**src/rtl/dnn_aggr_ctrl.sv**
```systemverilog
// Sequencer for one hidden-layer pass: starts the compute stage, captures local ReLU
// outputs, waits (bounded) for two neighbour partials and emits registered aggregates.
module dnn_aggr_ctrl #(
  parameter int TIMEOUT_CYC = 255
) (
  input  logic               clk,
  input  logic               rst_n,
  input  logic               in_ready,
  input  logic [12:0]        y4_relu,
  input  logic [12:0]        y5_relu,
  input  logic [12:0]        y6_relu,
  input  logic [12:0]        y7_relu,
  input  logic               nb0_valid,
  input  logic [12:0]        nb0_y4,
  input  logic [12:0]        nb0_y5,
  input  logic [12:0]        nb0_y6,
  input  logic [12:0]        nb0_y7,
  input  logic               nb1_valid,
  input  logic [12:0]        nb1_y4,
  input  logic [12:0]        nb1_y5,
  input  logic [12:0]        nb1_y6,
  input  logic [12:0]        nb1_y7,
  output logic [2:0]         dnn_state,
  output logic signed [14:0] y4_n0_aggr,
  output logic signed [14:0] y5_n0_aggr,
  output logic signed [14:0] y6_n0_aggr,
  output logic signed [14:0] y7_n0_aggr,
  output logic signed [14:0] y4_n1_aggr,
  output logic signed [14:0] y5_n1_aggr,
  output logic signed [14:0] y6_n1_aggr,
  output logic signed [14:0] y7_n1_aggr,
  output logic               busy,
  output logic               done,
  output logic               timeout_err
);

  typedef enum logic [2:0] {
    IDLE      = 3'd0,
    LAYER1    = 3'd1,
    CAPTURE   = 3'd2,
    WAIT_NB   = 3'd3,
    FINAL_OUT = 3'd4,
    DONE      = 3'd5
  } dnn_state_t;

  localparam logic [7:0] TMO = 8'(TIMEOUT_CYC);

  dnn_state_t       state, state_nxt;
  logic [3:0][12:0] y_in, nb0_in, nb1_in;
  logic [3:0][12:0] loc_q, nb0_q, nb1_q, nb0_eff, nb1_eff;
  logic [3:0][14:0] n0_q, n1_q, n0_sum, n1_sum;
  logic             nb_open, nb0_take, nb1_take;
  logic             nb0_got, nb1_got, nb0_have, nb1_have;
  logic [7:0]       cnt, cnt_inc;
  logic             tmo_hit, start, enter_final, tmo_fire, timeout_q;

  assign y_in   = {y7_relu, y6_relu, y5_relu, y4_relu};
  assign nb0_in = {nb0_y7, nb0_y6, nb0_y5, nb0_y4};
  assign nb1_in = {nb1_y7, nb1_y6, nb1_y5, nb1_y4};

  assign nb_open  = (state == LAYER1) || (state == CAPTURE) || (state == WAIT_NB);
  assign nb0_take = nb_open && nb0_valid;
  assign nb1_take = nb_open && nb1_valid;
  // A strobe arriving on the deciding edge counts as already received.
  assign nb0_have = nb0_got || nb0_take;
  assign nb1_have = nb1_got || nb1_take;
  assign nb0_eff  = nb0_take ? nb0_in : (nb0_got ? nb0_q : '0);
  assign nb1_eff  = nb1_take ? nb1_in : (nb1_got ? nb1_q : '0);

  assign cnt_inc = cnt + 8'd1;
  assign tmo_hit = (cnt_inc == TMO);
  assign start   = (state == IDLE) && in_ready;

  always_comb begin
    for (int k = 0; k < 4; k++) begin
      n0_sum[k] = {2'b00, loc_q[k]} + {2'b00, nb0_eff[k]};
      n1_sum[k] = {2'b00, loc_q[k]} + {2'b00, nb1_eff[k]};
    end
  end

  always_comb begin
    state_nxt   = state;
    enter_final = 1'b0;
    tmo_fire    = 1'b0;
    case (state)
      IDLE:      if (in_ready) state_nxt = LAYER1;
      LAYER1:    state_nxt = CAPTURE;
      CAPTURE:   state_nxt = WAIT_NB;
      WAIT_NB: begin
        if (nb0_have && nb1_have) begin
          state_nxt   = FINAL_OUT;
          enter_final = 1'b1;
        end else if (tmo_hit) begin
          state_nxt   = FINAL_OUT;
          enter_final = 1'b1;
          tmo_fire    = 1'b1;
        end
      end
      FINAL_OUT: state_nxt = DONE;
      DONE:      state_nxt = IDLE;
      default:   state_nxt = IDLE;
    endcase
  end

  always_ff @(posedge clk or negedge rst_n) begin
    if (!rst_n) begin
      state     <= IDLE;
      cnt       <= '0;
      nb0_got   <= 1'b0;
      nb1_got   <= 1'b0;
      loc_q     <= '0;
      nb0_q     <= '0;
      nb1_q     <= '0;
      n0_q      <= '0;
      n1_q      <= '0;
      timeout_q <= 1'b0;
    end else begin
      state     <= state_nxt;
      timeout_q <= tmo_fire;
      if (start || state == CAPTURE) cnt <= '0;
      else if (state == WAIT_NB)     cnt <= cnt_inc;
      if (start) begin
        nb0_got <= 1'b0;
        nb1_got <= 1'b0;
      end else begin
        if (nb0_take) nb0_got <= 1'b1;
        if (nb1_take) nb1_got <= 1'b1;
      end
      if (nb0_take) nb0_q <= nb0_in;
      if (nb1_take) nb1_q <= nb1_in;
      if (state == CAPTURE) loc_q <= y_in;
      if (enter_final) begin
        n0_q <= n0_sum;
        n1_q <= n1_sum;
      end
    end
  end

  assign dnn_state   = state;
  assign busy        = (state != IDLE);
  assign done        = (state == DONE);
  assign timeout_err = timeout_q;

  assign y4_n0_aggr = $signed(n0_q[0]);
  assign y5_n0_aggr = $signed(n0_q[1]);
  assign y6_n0_aggr = $signed(n0_q[2]);
  assign y7_n0_aggr = $signed(n0_q[3]);
  assign y4_n1_aggr = $signed(n1_q[0]);
  assign y5_n1_aggr = $signed(n1_q[1]);
  assign y6_n1_aggr = $signed(n1_q[2]);
  assign y7_n1_aggr = $signed(n1_q[3]);

endmodule

```
**config.mk**
```make
export PLATFORM = asap7
export DESIGN_NAME = dnn_aggr_ctrl
export DESIGN_NICKNAME = d
export VERILOG_FILES = /design/src/rtl/dnn_aggr_ctrl.sv
export SDC_FILE = /design/constraint.sdc
export NUM_CORES = 1
export LEC_CHECK = 0
export BUFFER_PORTS_ARGS = -buffer_cell BUFx2_ASAP7_75t_R
export CORE_MARGIN = 2
export CORE_UTILIZATION = 23
export CORNER = TC
export CTS_BUF_LIST = BUFx16f_ASAP7_75t_R
export DETAILED_ROUTE_END_ITERATION = 6
export PLACE_DENSITY = 0.49
export SYNTH_ARGS = -nofsm -noshare
export SYNTH_HDL_FRONTEND = slang
export SYNTH_SLANG_ARGS = --single-unit
```
**constraint.sdc**
```tcl
# times in ps, capacitances in fF
create_clock -name clk -period 1340 [get_ports clk]
set_input_delay 67 -clock clk [delete_from_list [all_inputs] [get_ports clk]]
set_output_delay 67 -clock clk [all_outputs]
set_load 1 [all_outputs]
```
==> results of run 1 <==
[where the power goes]
part / total (W) / internal, W / leakage [nW] / switching [W]
Combinational: 0.00129 / 0.000686 / 147 / 0.000605
Sequential: 0.000544 / 0.000425 / 49.6 / 0.000119
Clock: 0.000200 / 0.000101 / 10.7 / 0.0000985
[cell families after synthesis]
family / Yosys count
buffers and inverters: 329
other: 2
XOR/XNOR: 180
flip-flops: 282
AO/OA/AOI/OAI: 502
AND/OR/NAND/NOR: 501
adder cells (fa/ha/maj): 92
[state kept, by name, summed over array words and instances, names as in the netlist]
name / count
cnt: 8
dnn_state: 3
loc_q: 52
nb0_got: 1
nb0_q: 52
nb1_got: 1
nb1_q: 52
timeout_err: 1
y4_n0_aggr: 14
y4_n1_aggr: 14
y5_n0_aggr: 14
y5_n1_aggr: 14
y6_n0_aggr: 14
y6_n1_aggr: 14
y7_n0_aggr: 14
y7_n1_aggr: 14
[per-stage QoR]
stage | power [W] | util | cell area [µm²] | setup WS (ps) | hold WS, ps
final | 0.00203 | 0.269 | 307 | 612 | 9.45
after global routing | 0.00213 | 0.269 | 307 | 574 | 2.29
after CTS | 0.00206 | 0.269 | 307 | 624 | 1.13
after detailed placement | 0.00185 | 0.262 | 300 | 632 | 56.2
after global placement | 0.00185 | 0.262 | 300 | 644 | 55.6
after floorplan | 0.00165 | - | 278 | 811 | 45.8
[layout make-up]
type	count	area, µm²
fillers	5360	836
multi-input cells	1275	140
flip-flops and latches	282	107
repair buffers	297	22.1
tie cells	290	12.7
inverters	212	9.29
well taps	313	9.13
clock buffers	19	6.09
clock inverters	14	0.977
[placed cells by master, fill, tap and decap left out, types with 77 or more instances in the layout]
cell                     count
MAJx2_ASAP7_75t_R           88
XNOR2x2_ASAP7_75t_R        116
OA21x2_ASAP7_75t_R         182
DFFASRHQNx1_ASAP7_75t_R    282
OR3x1_ASAP7_75t_R           77
AO21x1_ASAP7_75t_R         145
BUFx2_ASAP7_75t_R          284
INVx1_ASAP7_75t_R          214
NOR2x1_ASAP7_75t_R          83
NAND2x1_ASAP7_75t_R        134
TIEHIx1_ASAP7_75t_R        282
OR2x2_ASAP7_75t_R           78
[worst min path at each step]
stage | slack [ps] | depth (start not counted) | endpoint
floorplan | 46 | 0 | cnt[0]$_DFFE_PN0P_
global placement | 56 | 1 | nb0_q[7]$_DFFE_PN0P_
detailed placement | 56 | 1 | nb0_q[44]$_DFFE_PN0P_
CTS | 1 | 2 | loc_q[3]$_DFFE_PN0P_
global route | 2 | 2 | loc_q[26]$_DFFE_PN0P_
finish | 9 | 2 | loc_q[3]$_DFFE_PN0P_
[repair_timing]
item	CTS	global route
gates resized for setup	0	0
setup endpoints to repair	0	0
hold endpoints to repair	10	0
hold buffers	7	0
[routing by layer]
layer  wire [µm]  vias to the layer above
M7             0                        -
M6             8                        0
M5           433                        4
M4           635                      219
M3          3680                      721
M2          3320                    10851
M1             -                     6856
[critical path, cell delays in order, from the launching register on]
cell,delay (ps)
DFFASRHQNx1_ASAP7_75t_R,85
NAND2x2_ASAP7_75t_R,80
NAND2x1_ASAP7_75t_R,121
NAND2x1_ASAP7_75t_R,69
AOI22x1_ASAP7_75t_R,57
OR2x2_ASAP7_75t_R,83
BUFx6f_ASAP7_75t_R,69
OR3x1_ASAP7_75t_R,38
OAI21x1_ASAP7_75t_R,13
AOI211x1_ASAP7_75t_R,17
==> metrics.cfg, run 1 <==
[timing]
timing.setup.tns_ps=0
report.final.hold_viol_count=0
fin_worst_skew_ps=8.91
timing.final.crit_period_ps=728
timing.final.crit_share=0.544
worstMarginPinSlew_ps=245
max_freq_mhz=1370
finalSetupViolCount=0
timing.slew.headroom=0.234
final_max_slew_viol_count=0
grt_setup_unrepaired=no

[setup_path]
setup.worst_path.start_class=flop
critical_path.max_fanout=85
endpoint_of_the_worst_slack_reg_to_reg_timing_path=y4_n1_aggr[10]$_DFFE_PN0P_
crit_arrival_ps=781
timing.rr.start=dnn_state[1]$_DFFE_PN0P_
critPathRequiredTime_ps=1392
reg2reg_setup_slack_ps=612
cp-endpoint=y4_n1_aggr[10]$_DFFE_PN0P_
critPathCaptureType=flop
timing_worst_setup_path_type=reg -> reg
startpoint=dnn_state[1]$_DFFE_PN0P_
worst-r2r-cell-count=9

[synthesis]
seq_area_frac_synth=0.403
synth_top_flop_cell=DFFASRHQNx1_ASAP7_75t_R
arithmetic_cell_share_of_the_synthesized_area_counting_full_adders_half_adders_and_majority_gates=0.0466
synth_area_leaders=DFFASRHQNx1_ASAP7_75t_R 40%, XNOR2x2_ASAP7_75t_R 7.0%, OA21x2_ASAP7_75t_R 7.0%, AO21x1_ASAP7_75t_R 4.8%, NAND2x1_ASAP7_75t_R 4.4%
synth_simple_gate_area_frac=0.169
yosys.cell_types.count=43
postSynthRegisterBits=282
synthDominantAreaCellType=DFFASRHQNx1_ASAP7_75t_R
synth-xor-area-share=0.109
synth_comb_area_leader=compound AO/OA/AOI/OAI gates
async_flop_share=1.00
synth-compound-area-share=0.203
synthesis.area_per_instance_um2=0.140
post_synthesis_cell_count=1888
netlist_top_cells_count=282 x DFFASRHQNx1_ASAP7_75t_R, 211 x INVx1_ASAP7_75t_R, 182 x OA21x2_ASAP7_75t_R
syn_std_cell_area_um2=265
synth_top_area_frac=0.403
post-synth-top-count-cell=DFFASRHQNx1_ASAP7_75t_R
ys_warn_count=1

[grt]
busiest_layer=M2
grt_use_total=0.0654
grt_util_m4=0.0236
vias_in_the_first_global_route=16569
overflow=0
global_route.usage.m2=0.149
use_m3=0.126
grt_first_pass_wirelength_mm=11.3
largest_net_degree_at_the_start_of_global_routing=107

[hold_path]
min_path_type=in -> reg
hp-start=y4_relu[3]

[power_and_ir_drop]
vdd_drop_max_mv=1.56
power.density_cell_area_nw_per_um2=6620
total_leakage_power_nw=207

[floorplan]
initial_utilization=0.232
floorplan.die.height_um=38.0
core_area_um2=1140
io-pin-count=287
die-area_um2=1440
fp.dieW_um=38.0
rows=125

[detailed_routing]
wirelength_mm=8.08
drt-pass1-iter-count=4
wire_length_per_cell_um=2.99
routed-via-count=18651
drc_errors=0
detail_route.vias_per_cell=6.90
drt_iter0_markers=396
final_antenna_net_count=0

[clocking]
cts_sinks=282
worst_skew_pair.late_latency_ps=79
htree_num_levels=1
cts_made_buffers=19
cts_tree=built
postCtsSetupRepairBufs=0
path_clk_slew_ps=18
clk_path_buf_depth=3
ctsRootBufferMaster=BUFx16f_ASAP7_75t_R

[layout]
antenna_cells=0
final_layout_size_suffix_gt1_frac=0.398
layout-area-overhead-vs-synth_pct=15.8
nNetsFinal=2542
stdcell_count=2702

[placed_design]
routabilityCongestion=0.548
place.port_buffers=278
dpl.hpwl_mm=6.17
inst_count_dp=2662

[outcome]
run_status=finished clean

[job]
cap_violations=0

Note: power is estimated with default switching activity, not from simulation.
==> run 2, diff against run 1 <==
--- a/config.mk
+++ b/config.mk
@@ -5,13 +5,14 @@
 export SDC_FILE = /design/constraint.sdc
 export NUM_CORES = 1
 export LEC_CHECK = 0
+export ABC_AREA = 1
 export BUFFER_PORTS_ARGS = -buffer_cell BUFx2_ASAP7_75t_R
 export CORE_MARGIN = 2
 export CORE_UTILIZATION = 23
 export CORNER = TC
 export CTS_BUF_LIST = BUFx16f_ASAP7_75t_R
 export DETAILED_ROUTE_END_ITERATION = 6
-export PLACE_DENSITY = 0.49
+export PLACE_DENSITY = 0.48
 export SYNTH_ARGS = -nofsm -noshare
 export SYNTH_HDL_FRONTEND = slang
 export SYNTH_SLANG_ARGS = --single-unit
==> constraint.sdc (replaced) <==
# times in ps, capacitances in fF
create_clock -name clk -period 730 [get_ports clk]
set_input_delay 36.5 -clock clk [delete_from_list [all_inputs] [get_ports clk]]
set_output_delay 36.5 -clock clk [all_outputs]
set_load 1 [all_outputs]
==> metrics.cfg, run 2 <==
[synthesis]
post-synth-top-count-cell=NAND2x1_ASAP7_75t_R  ; was DFFASRHQNx1_ASAP7_75t_R
seq_area_frac_synth=0.320  ; was 0.403
syn_std_cell_area_um2=334  ; was 265 µm²
ys_warn_count=1  ; unchanged
synth_top_flop_cell=DFFASRHQNx1_ASAP7_75t_R  ; unchanged
async_flop_share=1.00  ; unchanged
yosys.cell_types.count=37  ; was 43
netlist_top_cells_count=405 x NAND2x1_ASAP7_75t_R, 389 x INVx1_ASAP7_75t_R, 343 x NOR2x1_ASAP7_75t_R  ; was 282 x DFFASRHQNx1_ASAP7_75t_R, 211 x INVx1_ASAP7_75t_R, 182 x OA21x2_ASAP7_75t_R
synthDominantAreaCellType=DFFASRHQNx1_ASAP7_75t_R  ; unchanged
postSynthRegisterBits=282  ; unchanged
synth_top_area_frac=0.320  ; was 0.403
synth_area_leaders=DFFASRHQNx1_ASAP7_75t_R 32%, OAI21x1_ASAP7_75t_R 11%, NAND2x1_ASAP7_75t_R 11%, NOR2x1_ASAP7_75t_R 9.0%, AOI21x1_ASAP7_75t_R 6.3%  ; was DFFASRHQNx1_ASAP7_75t_R 40%, XNOR2x2_ASAP7_75t_R 7.0%, OA21x2_ASAP7_75t_R 7.0%, AO21x1_ASAP7_75t_R 4.8%, NAND2x1_ASAP7_75t_R 4.4%
post_synthesis_cell_count=2653  ; was 1888
synthesis.area_per_instance_um2=0.126  ; was 0.140 µm²

[setup_path]
setup.worst_path.start_class=flop  ; unchanged
critical_path.slowest_cell=DFFASRHQNx1_ASAP7_75t_R  ; was NAND2x1_ASAP7_75t_R
critPathCaptureType=flop  ; unchanged
critPathRequiredTime_ps=802  ; was 1392 ps
crit_arrival_ps=620  ; was 781 ps
cpPeakStageDelay_ps=86  ; was 121 ps
critical_path.max_fanout=40  ; was 85
timing_worst_setup_path_type=reg -> reg  ; unchanged
crit_chain=INVx4, AOI21x1, BUFx3, AND3x1, OAI21x1, INVx1, FAx1, INVx1, NAND3x1, AOI21x1, NAND2x1, NAND2x1, XNOR2x2, AO21x1  ; was NAND2x2, NAND2x1, NAND2x1, AOI22x1, OR2x2, BUFx6f, OR3x1, OAI21x1, AOI211x1

[floorplan]
fp.dieW_um=42.1  ; was 38.0 µm
rows=140  ; was 125
io-pin-count=287  ; unchanged
die-area_um2=1770  ; was 1440 µm²
core_area_um2=1440  ; was 1140 µm²
initial_utilization=0.232  ; about the same
floorplan.die.height_um=42.1  ; was 38.0 µm

[detailed_routing]
routed-via-count=24980  ; was 18651
drc_errors=0  ; unchanged
drt-pass1-iter-count=4  ; unchanged
detail_route.vias_per_cell=6.66  ; was 6.90
drt_iter0_markers=389  ; was 396
final_antenna_net_count=0  ; unchanged
wirelength_mm=10.1  ; was 8.08 mm
wire_length_per_cell_um=2.71  ; was 2.99 µm

[clocking]
worst_skew_pair.late_latency_ps=80  ; was 79 ps
holdBufCountCts=239  ; was 7
clk_path_buf_depth=3  ; unchanged
ctsRootBufferMaster=BUFx16f_ASAP7_75t_R  ; unchanged
postCtsSetupRepairBufs=0  ; unchanged
path_clk_slew_ps=18  ; about the same
post_cts_resize_count=0  ; unchanged
cts_made_buffers=21  ; was 19
htree_num_levels=1  ; unchanged
cts_sinks=282  ; unchanged
cts_tree=built  ; unchanged

[layout]
final_layout_size_suffix_gt1_frac=0.249  ; was 0.398
post-route-cell-area_um2=396  ; was 307 µm²
stdcell_count=3748  ; was 2702
biggestRegsByFlops=loc_q: 52 flops, nb0_q: 52 flops, nb1_q: 52 flops  ; unchanged
layout-area-overhead-vs-synth_pct=18.6  ; was 15.8%
mostFrequentLayoutCells=516 x BUFx2_ASAP7_75t_R, 405 x NAND2x1_ASAP7_75t_R, 390 x INVx1_ASAP7_75t_R, 343 x NOR2x1_ASAP7_75t_R, 313 x OAI21x1_ASAP7_75t_R  ; was 284 x BUFx2_ASAP7_75t_R, 282 x DFFASRHQNx1_ASAP7_75t_R, 282 x TIEHIx1_ASAP7_75t_R, 214 x INVx1_ASAP7_75t_R, 182 x OA21x2_ASAP7_75t_R
nNetsFinal=3548  ; was 2542
antenna_cells=0  ; unchanged
leading_cell_type_in_the_layout_fill_and_taps_excluded=BUFx2_ASAP7_75t_R  ; unchanged

[timing]
max_freq_mhz=1820  ; was 1370 MHz
timing.final.crit_share=0.752  ; was 0.544
worstMarginPinSlew_ps=258  ; was 245 ps
final_max_slew_viol_count=0  ; unchanged
timing.slew.headroom=0.192  ; was 0.234
report.final.hold_viol_count=0  ; unchanged
finalSetupViolCount=0  ; unchanged
timing.final.crit_period_ps=549  ; was 728 ps
fin_worst_skew_ps=8.71  ; was 8.91 ps
timing.setup.tns_ps=0  ; unchanged
grt_setup_unrepaired=no  ; unchanged

[grt]
grt_first_pass_wirelength_mm=14.6  ; was 11.3 mm
largest_net_degree_at_the_start_of_global_routing=79  ; was 107
overflow=0  ; unchanged
vias_in_the_first_global_route=22675  ; was 16569
grt_use_total=0.0673  ; was 0.0654

[power_and_ir_drop]
total_leakage_power_nw=255  ; was 207 nW
vdd_drop_max_mv=4.58  ; was 1.56 mV
power.density_cell_area_nw_per_um2=12400  ; was 6620 nW/µm²
design_power_total_w=0.00491  ; was 0.00203 W

[outcome]
run_status=finished clean  ; unchanged

[hold_path]
min_path_type=in -> reg  ; unchanged

[placed_design]
place.port_buffers=278  ; unchanged
place_area_um2=371  ; was 300 µm²
dpl.hpwl_mm=7.73  ; was 6.17 mm
routabilityCongestion=0.561  ; was 0.548
inst_count_dp=3471  ; was 2662

[job]
cap_violations=0  ; unchanged

[run 2: cell types whose count changed after synthesis, moves of 92 or more]
cell                 previous run  this run
NAND2x1_ASAP7_75t_R           134       405
NOR2x1_ASAP7_75t_R             83       343
OAI21x1_ASAP7_75t_R            72       313
INVx1_ASAP7_75t_R             211       389
AOI21x1_ASAP7_75t_R            36       181
NAND3x1_ASAP7_75t_R             4       113
OA21x2_ASAP7_75t_R            182        76
XNOR2x2_ASAP7_75t_R           116        24
[run 2: where the power goes]
group | switching [W] | leakage (nW) | internal [W]
registers | 0.000233 | 49.3 | 0.000787
logic | 0.00207 | 194 | 0.00143
clock network | 0.000193 | 11.8 | 0.000205
total | 0.00249 | 255 | 0.00242
[run 2: layout make-up]
type,instances,area (µm²)
timing repair buffer,550,42.0
clock inverter,16,1.06
fill,6878,1040
tap,351,10.2
clock buffer,21,6.74
tie,290,12.7
sequential,282,107
multi-input combinational,1845,199
inverter,393,17.4
[run 2: stage by stage]
stage | worst slack [ps] | utilization | hold WS (ps)
2_1_floorplan | 274 | - | 15.3
3_3_place_gp | 185 | 0.258 | 56.5
3_5_place_dp | 183 | 0.258 | 57.2
4_1_cts | 181 | 0.275 | 0.00489
5_1_grt | 158 | 0.276 | 2.10
6_report | 181 | 0.276 | 6.67
[run 2: final timing paths]
kind	start	endpoint	slack [ps]	cells after the start
worst max-delay path	dnn_state[2]$_DFFE_PN0P_	y5_n0_aggr[8]$_DFFE_PN0P_	181	14
worst min-delay path	nb1_y4[5]	nb1_q[5]$_DFFE_PN0P_	7	4
worst max register to register	dnn_state[2]$_DFFE_PN0P_	y5_n0_aggr[8]$_DFFE_PN0P_	181	14
worst min register to register	nb1_q[25]$_DFFE_PN0P_	nb1_q[25]$_DFFE_PN0P_	56	1
max in group asynchronous	rst_n	y5_n1_aggr[7]$_DFFE_PN0P_	515	5
min in group asynchronous	rst_n	y4_n0_aggr[2]$_DFFE_PN0P_	22	4
[run 2: kinds of logic (layout without fill, tap and decap cells)]
group,after synthesis,after routing,share of synthesized area
other,2,290,0.000262
buffers and inverters,524,980,0.0831
xor gates and xnor gates,140,140,0.0673
AOI/OAI and AO/OA,697,697,0.230
DFF,282,282,0.320
and+or+nand+nor,1001,1001,0.296
adders and majority gates,7,7,0.00362
[run 2: metal layers]
layer	GRT usage	vias to the layer above	routed length (µm)
M4	0.0172	196	702
M6	0	0	0
M1	-	9526	-
M2	0.169	14282	4510
M3	0.130	974	4660
M7	0	-	0
M5	0.0107	2	272
[run 2: worst max-delay path, delay by kind of cell (launching register included)]
| family | cells | cell delay (ps) |
|---|---|---|
| buffers and inverters | 4 | 140 |
| adders and majority gates | 1 | 29 |
| DFF | 1 | 86 |
| and+or+nand+nor | 4 | 108 |
| xor gates and xnor gates | 1 | 36 |
| AOI/OAI and AO/OA | 4 | 107 |
==> run 3, diff against run 2 <==
--- a/config.mk
+++ b/config.mk
@@ -12,7 +12,7 @@
 export CORNER = TC
 export CTS_BUF_LIST = BUFx16f_ASAP7_75t_R
 export DETAILED_ROUTE_END_ITERATION = 6
-export PLACE_DENSITY = 0.48
+export PLACE_DENSITY = 0.5
 export SYNTH_ARGS = -nofsm -noshare
 export SYNTH_HDL_FRONTEND = slang
 export SYNTH_SLANG_ARGS = --single-unit
==> constraint.sdc (replaced) <==
# times in ps, capacitances in fF
create_clock -name clk -period 485 [get_ports clk]
set_input_delay 24.25 -clock clk [delete_from_list [all_inputs] [get_ports clk]]
set_output_delay 24.25 -clock clk [all_outputs]
set_load 1 [all_outputs]
==> metrics.cfg, run 3 (synthesis gave the netlist of run 2 again) <==
[outcome]
run_status=finished clean  ; unchanged

[power_and_ir_drop]
power.density_cell_area_nw_per_um2=18500  ; was 12400 nW/µm²
vdd_drop_max_mv=5.32  ; was 4.58 mV
total_leakage_power_nw=274  ; was 255 nW

[clocking]
cts_tree=built  ; unchanged
htree_num_levels=1  ; unchanged
worst_skew_pair.late_latency_ps=81  ; was 80 ps
ctsRootBufferMaster=BUFx16f_ASAP7_75t_R  ; unchanged
cts_made_buffers=22  ; was 21
clk_path_buf_depth=3  ; unchanged
path_clk_slew_ps=15  ; was 18 ps
cts_sinks=282  ; unchanged

[detailed_routing]
drt-pass1-iter-count=4  ; unchanged
drt_iter0_markers=352  ; was 389
wire_length_per_cell_um=2.64  ; was 2.71 µm
drc_errors=0  ; unchanged
final_antenna_net_count=0  ; unchanged
wirelength_mm=10.4  ; was 10.1 mm
detail_route.vias_per_cell=6.57  ; was 6.66
routed-via-count=25787  ; was 24980

[timing]
timing.slew.headroom=0.416  ; was 0.192
final_max_slew_viol_count=0  ; unchanged
finalSetupViolCount=0  ; unchanged
timing.final.crit_share=0.959  ; was 0.752
worstMarginPinSlew_ps=187  ; was 258 ps
max_freq_mhz=2150  ; was 1820 MHz
grt_setup_unrepaired=yes  ; was no
report.final.hold_viol_count=0  ; unchanged
timing.final.crit_period_ps=465  ; was 549 ps
timing.final.ws_setup_ps=19.9  ; was 181 ps
fin_worst_skew_ps=9.26  ; was 8.71 ps

[floorplan]
io-pin-count=287  ; unchanged
floorplan.die.height_um=42.1  ; unchanged
fp.dieW_um=42.1  ; unchanged
rows=140  ; unchanged
initial_utilization=0.232  ; unchanged
die-area_um2=1770  ; unchanged
core_area_um2=1440  ; unchanged

[placed_design]
worst_setup_slack_post_dpl_ps=11.2  ; was 183 ps
dpl.hpwl_mm=8.07  ; was 7.73 mm
routabilityCongestion=0.566  ; was 0.561
place.port_buffers=278  ; unchanged
place_area_um2=376  ; was 371 µm²
inst_count_dp=3517  ; was 3471

[setup_path]
critical_path.max_fanout=49  ; was 40
crit_arrival_ps=522  ; was 620 ps
worst-r2r-cell-count=13  ; was 14
critPathCaptureType=flop  ; unchanged
startpoint=dnn_state[2]$_DFFE_PN0P_  ; unchanged
timing.rr.start=dnn_state[2]$_DFFE_PN0P_  ; unchanged
timing_worst_setup_path_type=reg -> reg  ; unchanged
critPathRequiredTime_ps=542  ; was 802 ps
setup.worst_path.start_class=flop  ; unchanged

[grt]
grt_first_pass_wirelength_mm=15.0  ; was 14.6 mm
vias_in_the_first_global_route=23793  ; was 22675
grt_use_total=0.0689  ; was 0.0673
largest_net_degree_at_the_start_of_global_routing=76  ; was 79
overflow=0  ; unchanged

[layout]
seqCellArea_um2=107  ; unchanged
layout-area-overhead-vs-synth_pct=23.3  ; was 18.6%
leading_cell_type_in_the_layout_fill_and_taps_excluded=BUFx2_ASAP7_75t_R  ; unchanged
multi_input_comb_area_um2=199  ; about the same
fill_cells=6922  ; was 6878
post-route-cell-area_um2=412  ; was 396 µm²
mostFrequentLayoutCells=638 x BUFx2_ASAP7_75t_R, 405 x NAND2x1_ASAP7_75t_R, 389 x INVx1_ASAP7_75t_R, 343 x NOR2x1_ASAP7_75t_R, 313 x OAI21x1_ASAP7_75t_R  ; was 516 x BUFx2_ASAP7_75t_R, 405 x NAND2x1_ASAP7_75t_R, 390 x INVx1_ASAP7_75t_R, 343 x NOR2x1_ASAP7_75t_R, 313 x OAI21x1_ASAP7_75t_R
nNetsFinal=3722  ; was 3548
stdcell_count=3924  ; was 3748
antenna_cells=0  ; unchanged
final_layout_size_suffix_gt1_frac=0.287  ; was 0.249
core_util_final=0.287  ; was 0.276
biggestRegsByFlops=loc_q: 52 flops, nb0_q: 52 flops, nb1_q: 52 flops  ; unchanged

[hold_path]
hp-start=y5_relu[12]  ; was nb1_y4[5]
min_path_type=in -> reg  ; unchanged
timing.hold.worst_path_depth=4  ; unchanged

[job]
cap_violations=0  ; unchanged

run 3: timing repair:
item	CTS	global route
endpoints found under the setup margin	0	9
setup buffers	0	3
hold buffers	362	0
hold endpoints to repair	235	0
run 3: final cells by class:
| class | count | share of cell area |
|---|---|---|
| Multi-Input combinational cell | 1845 | 0.484 |
| Inverter | 393 | 0.0422 |
| Tie cell | 290 | 0.0308 |
| Sequential cell | 282 | 0.259 |
| Clock buffer | 23 | 0.0179 |
| Tap cell | 351 | 0.0248 |
| Timing Repair Buffer | 723 | 0.137 |
| Clock inverter | 17 | 0.00361 |
run 3: final timing paths:
check	endpoint	slack [ps]
setup / recovery	y5_n0_aggr[8]$_DFFE_PN0P_	20
hold / removal	loc_q[25]$_DFFE_PN0P_	6
setup reg to reg	y5_n0_aggr[8]$_DFFE_PN0P_	20
hold reg to reg	nb1_q[25]$_DFFE_PN0P_	55
max in group asynchronous	nb1_q[28]$_DFFE_PN0P_	369
min in group asynchronous	nb0_q[9]$_DFFE_PN0P_	11
run 3: per-stage QoR:
step	hold WS, ps	TNS [ps]	total power [W]
final	6.08	0	0.00763
after global routing	1.99	-0.524	0.00802
after CTS	0.0245	0	0.00770
after detailed placement	40.8	0	0.00690
after global placement	41.7	0	0.00689
after floorplan	3.09	0	0.00603
run 3: report_power, final:
group | switching (W) | internal, W | leakage [nW]
sequential | 0.000341 | 0.00118 | 49.3
combinational | 0.00317 | 0.00229 | 211
clock | 0.000298 | 0.000340 | 13.2
total | 0.00381 | 0.00382 | 274
run 3: layer usage:
layer | track usage | routed length, µm | vias to the layer above
M5 | 0.0119 | 324 | 0
M4 | 0.0193 | 812 | 205
M2 | 0.169 | 4410 | 14614
M6 | 0 | 0 | 0
M3 | 0.135 | 4820 | 1091
M7 | 0 | 0 | -
M1 | - | - | 9877
run 3: critical path, stage by stage (launching register included):
cell and delay, ps:
DFFASRHQNx1_ASAP7_75t_R 80, OAI21x1_ASAP7_75t_R 34, BUFx12_ASAP7_75t_R 47, OA21x2_ASAP7_75t_R 38, OAI21x1_ASAP7_75t_R 22, INVx1_ASAP7_75t_R 22, FAx1_ASAP7_75t_R 34, INVx1_ASAP7_75t_R 18
NAND3x1_ASAP7_75t_R 21, AOI21x1_ASAP7_75t_R 25, NAND2x1_ASAP7_75t_R 28, NAND2x1_ASAP7_75t_R 13, XNOR2x2_ASAP7_75t_R 30, AO21x1_ASAP7_75t_R 17
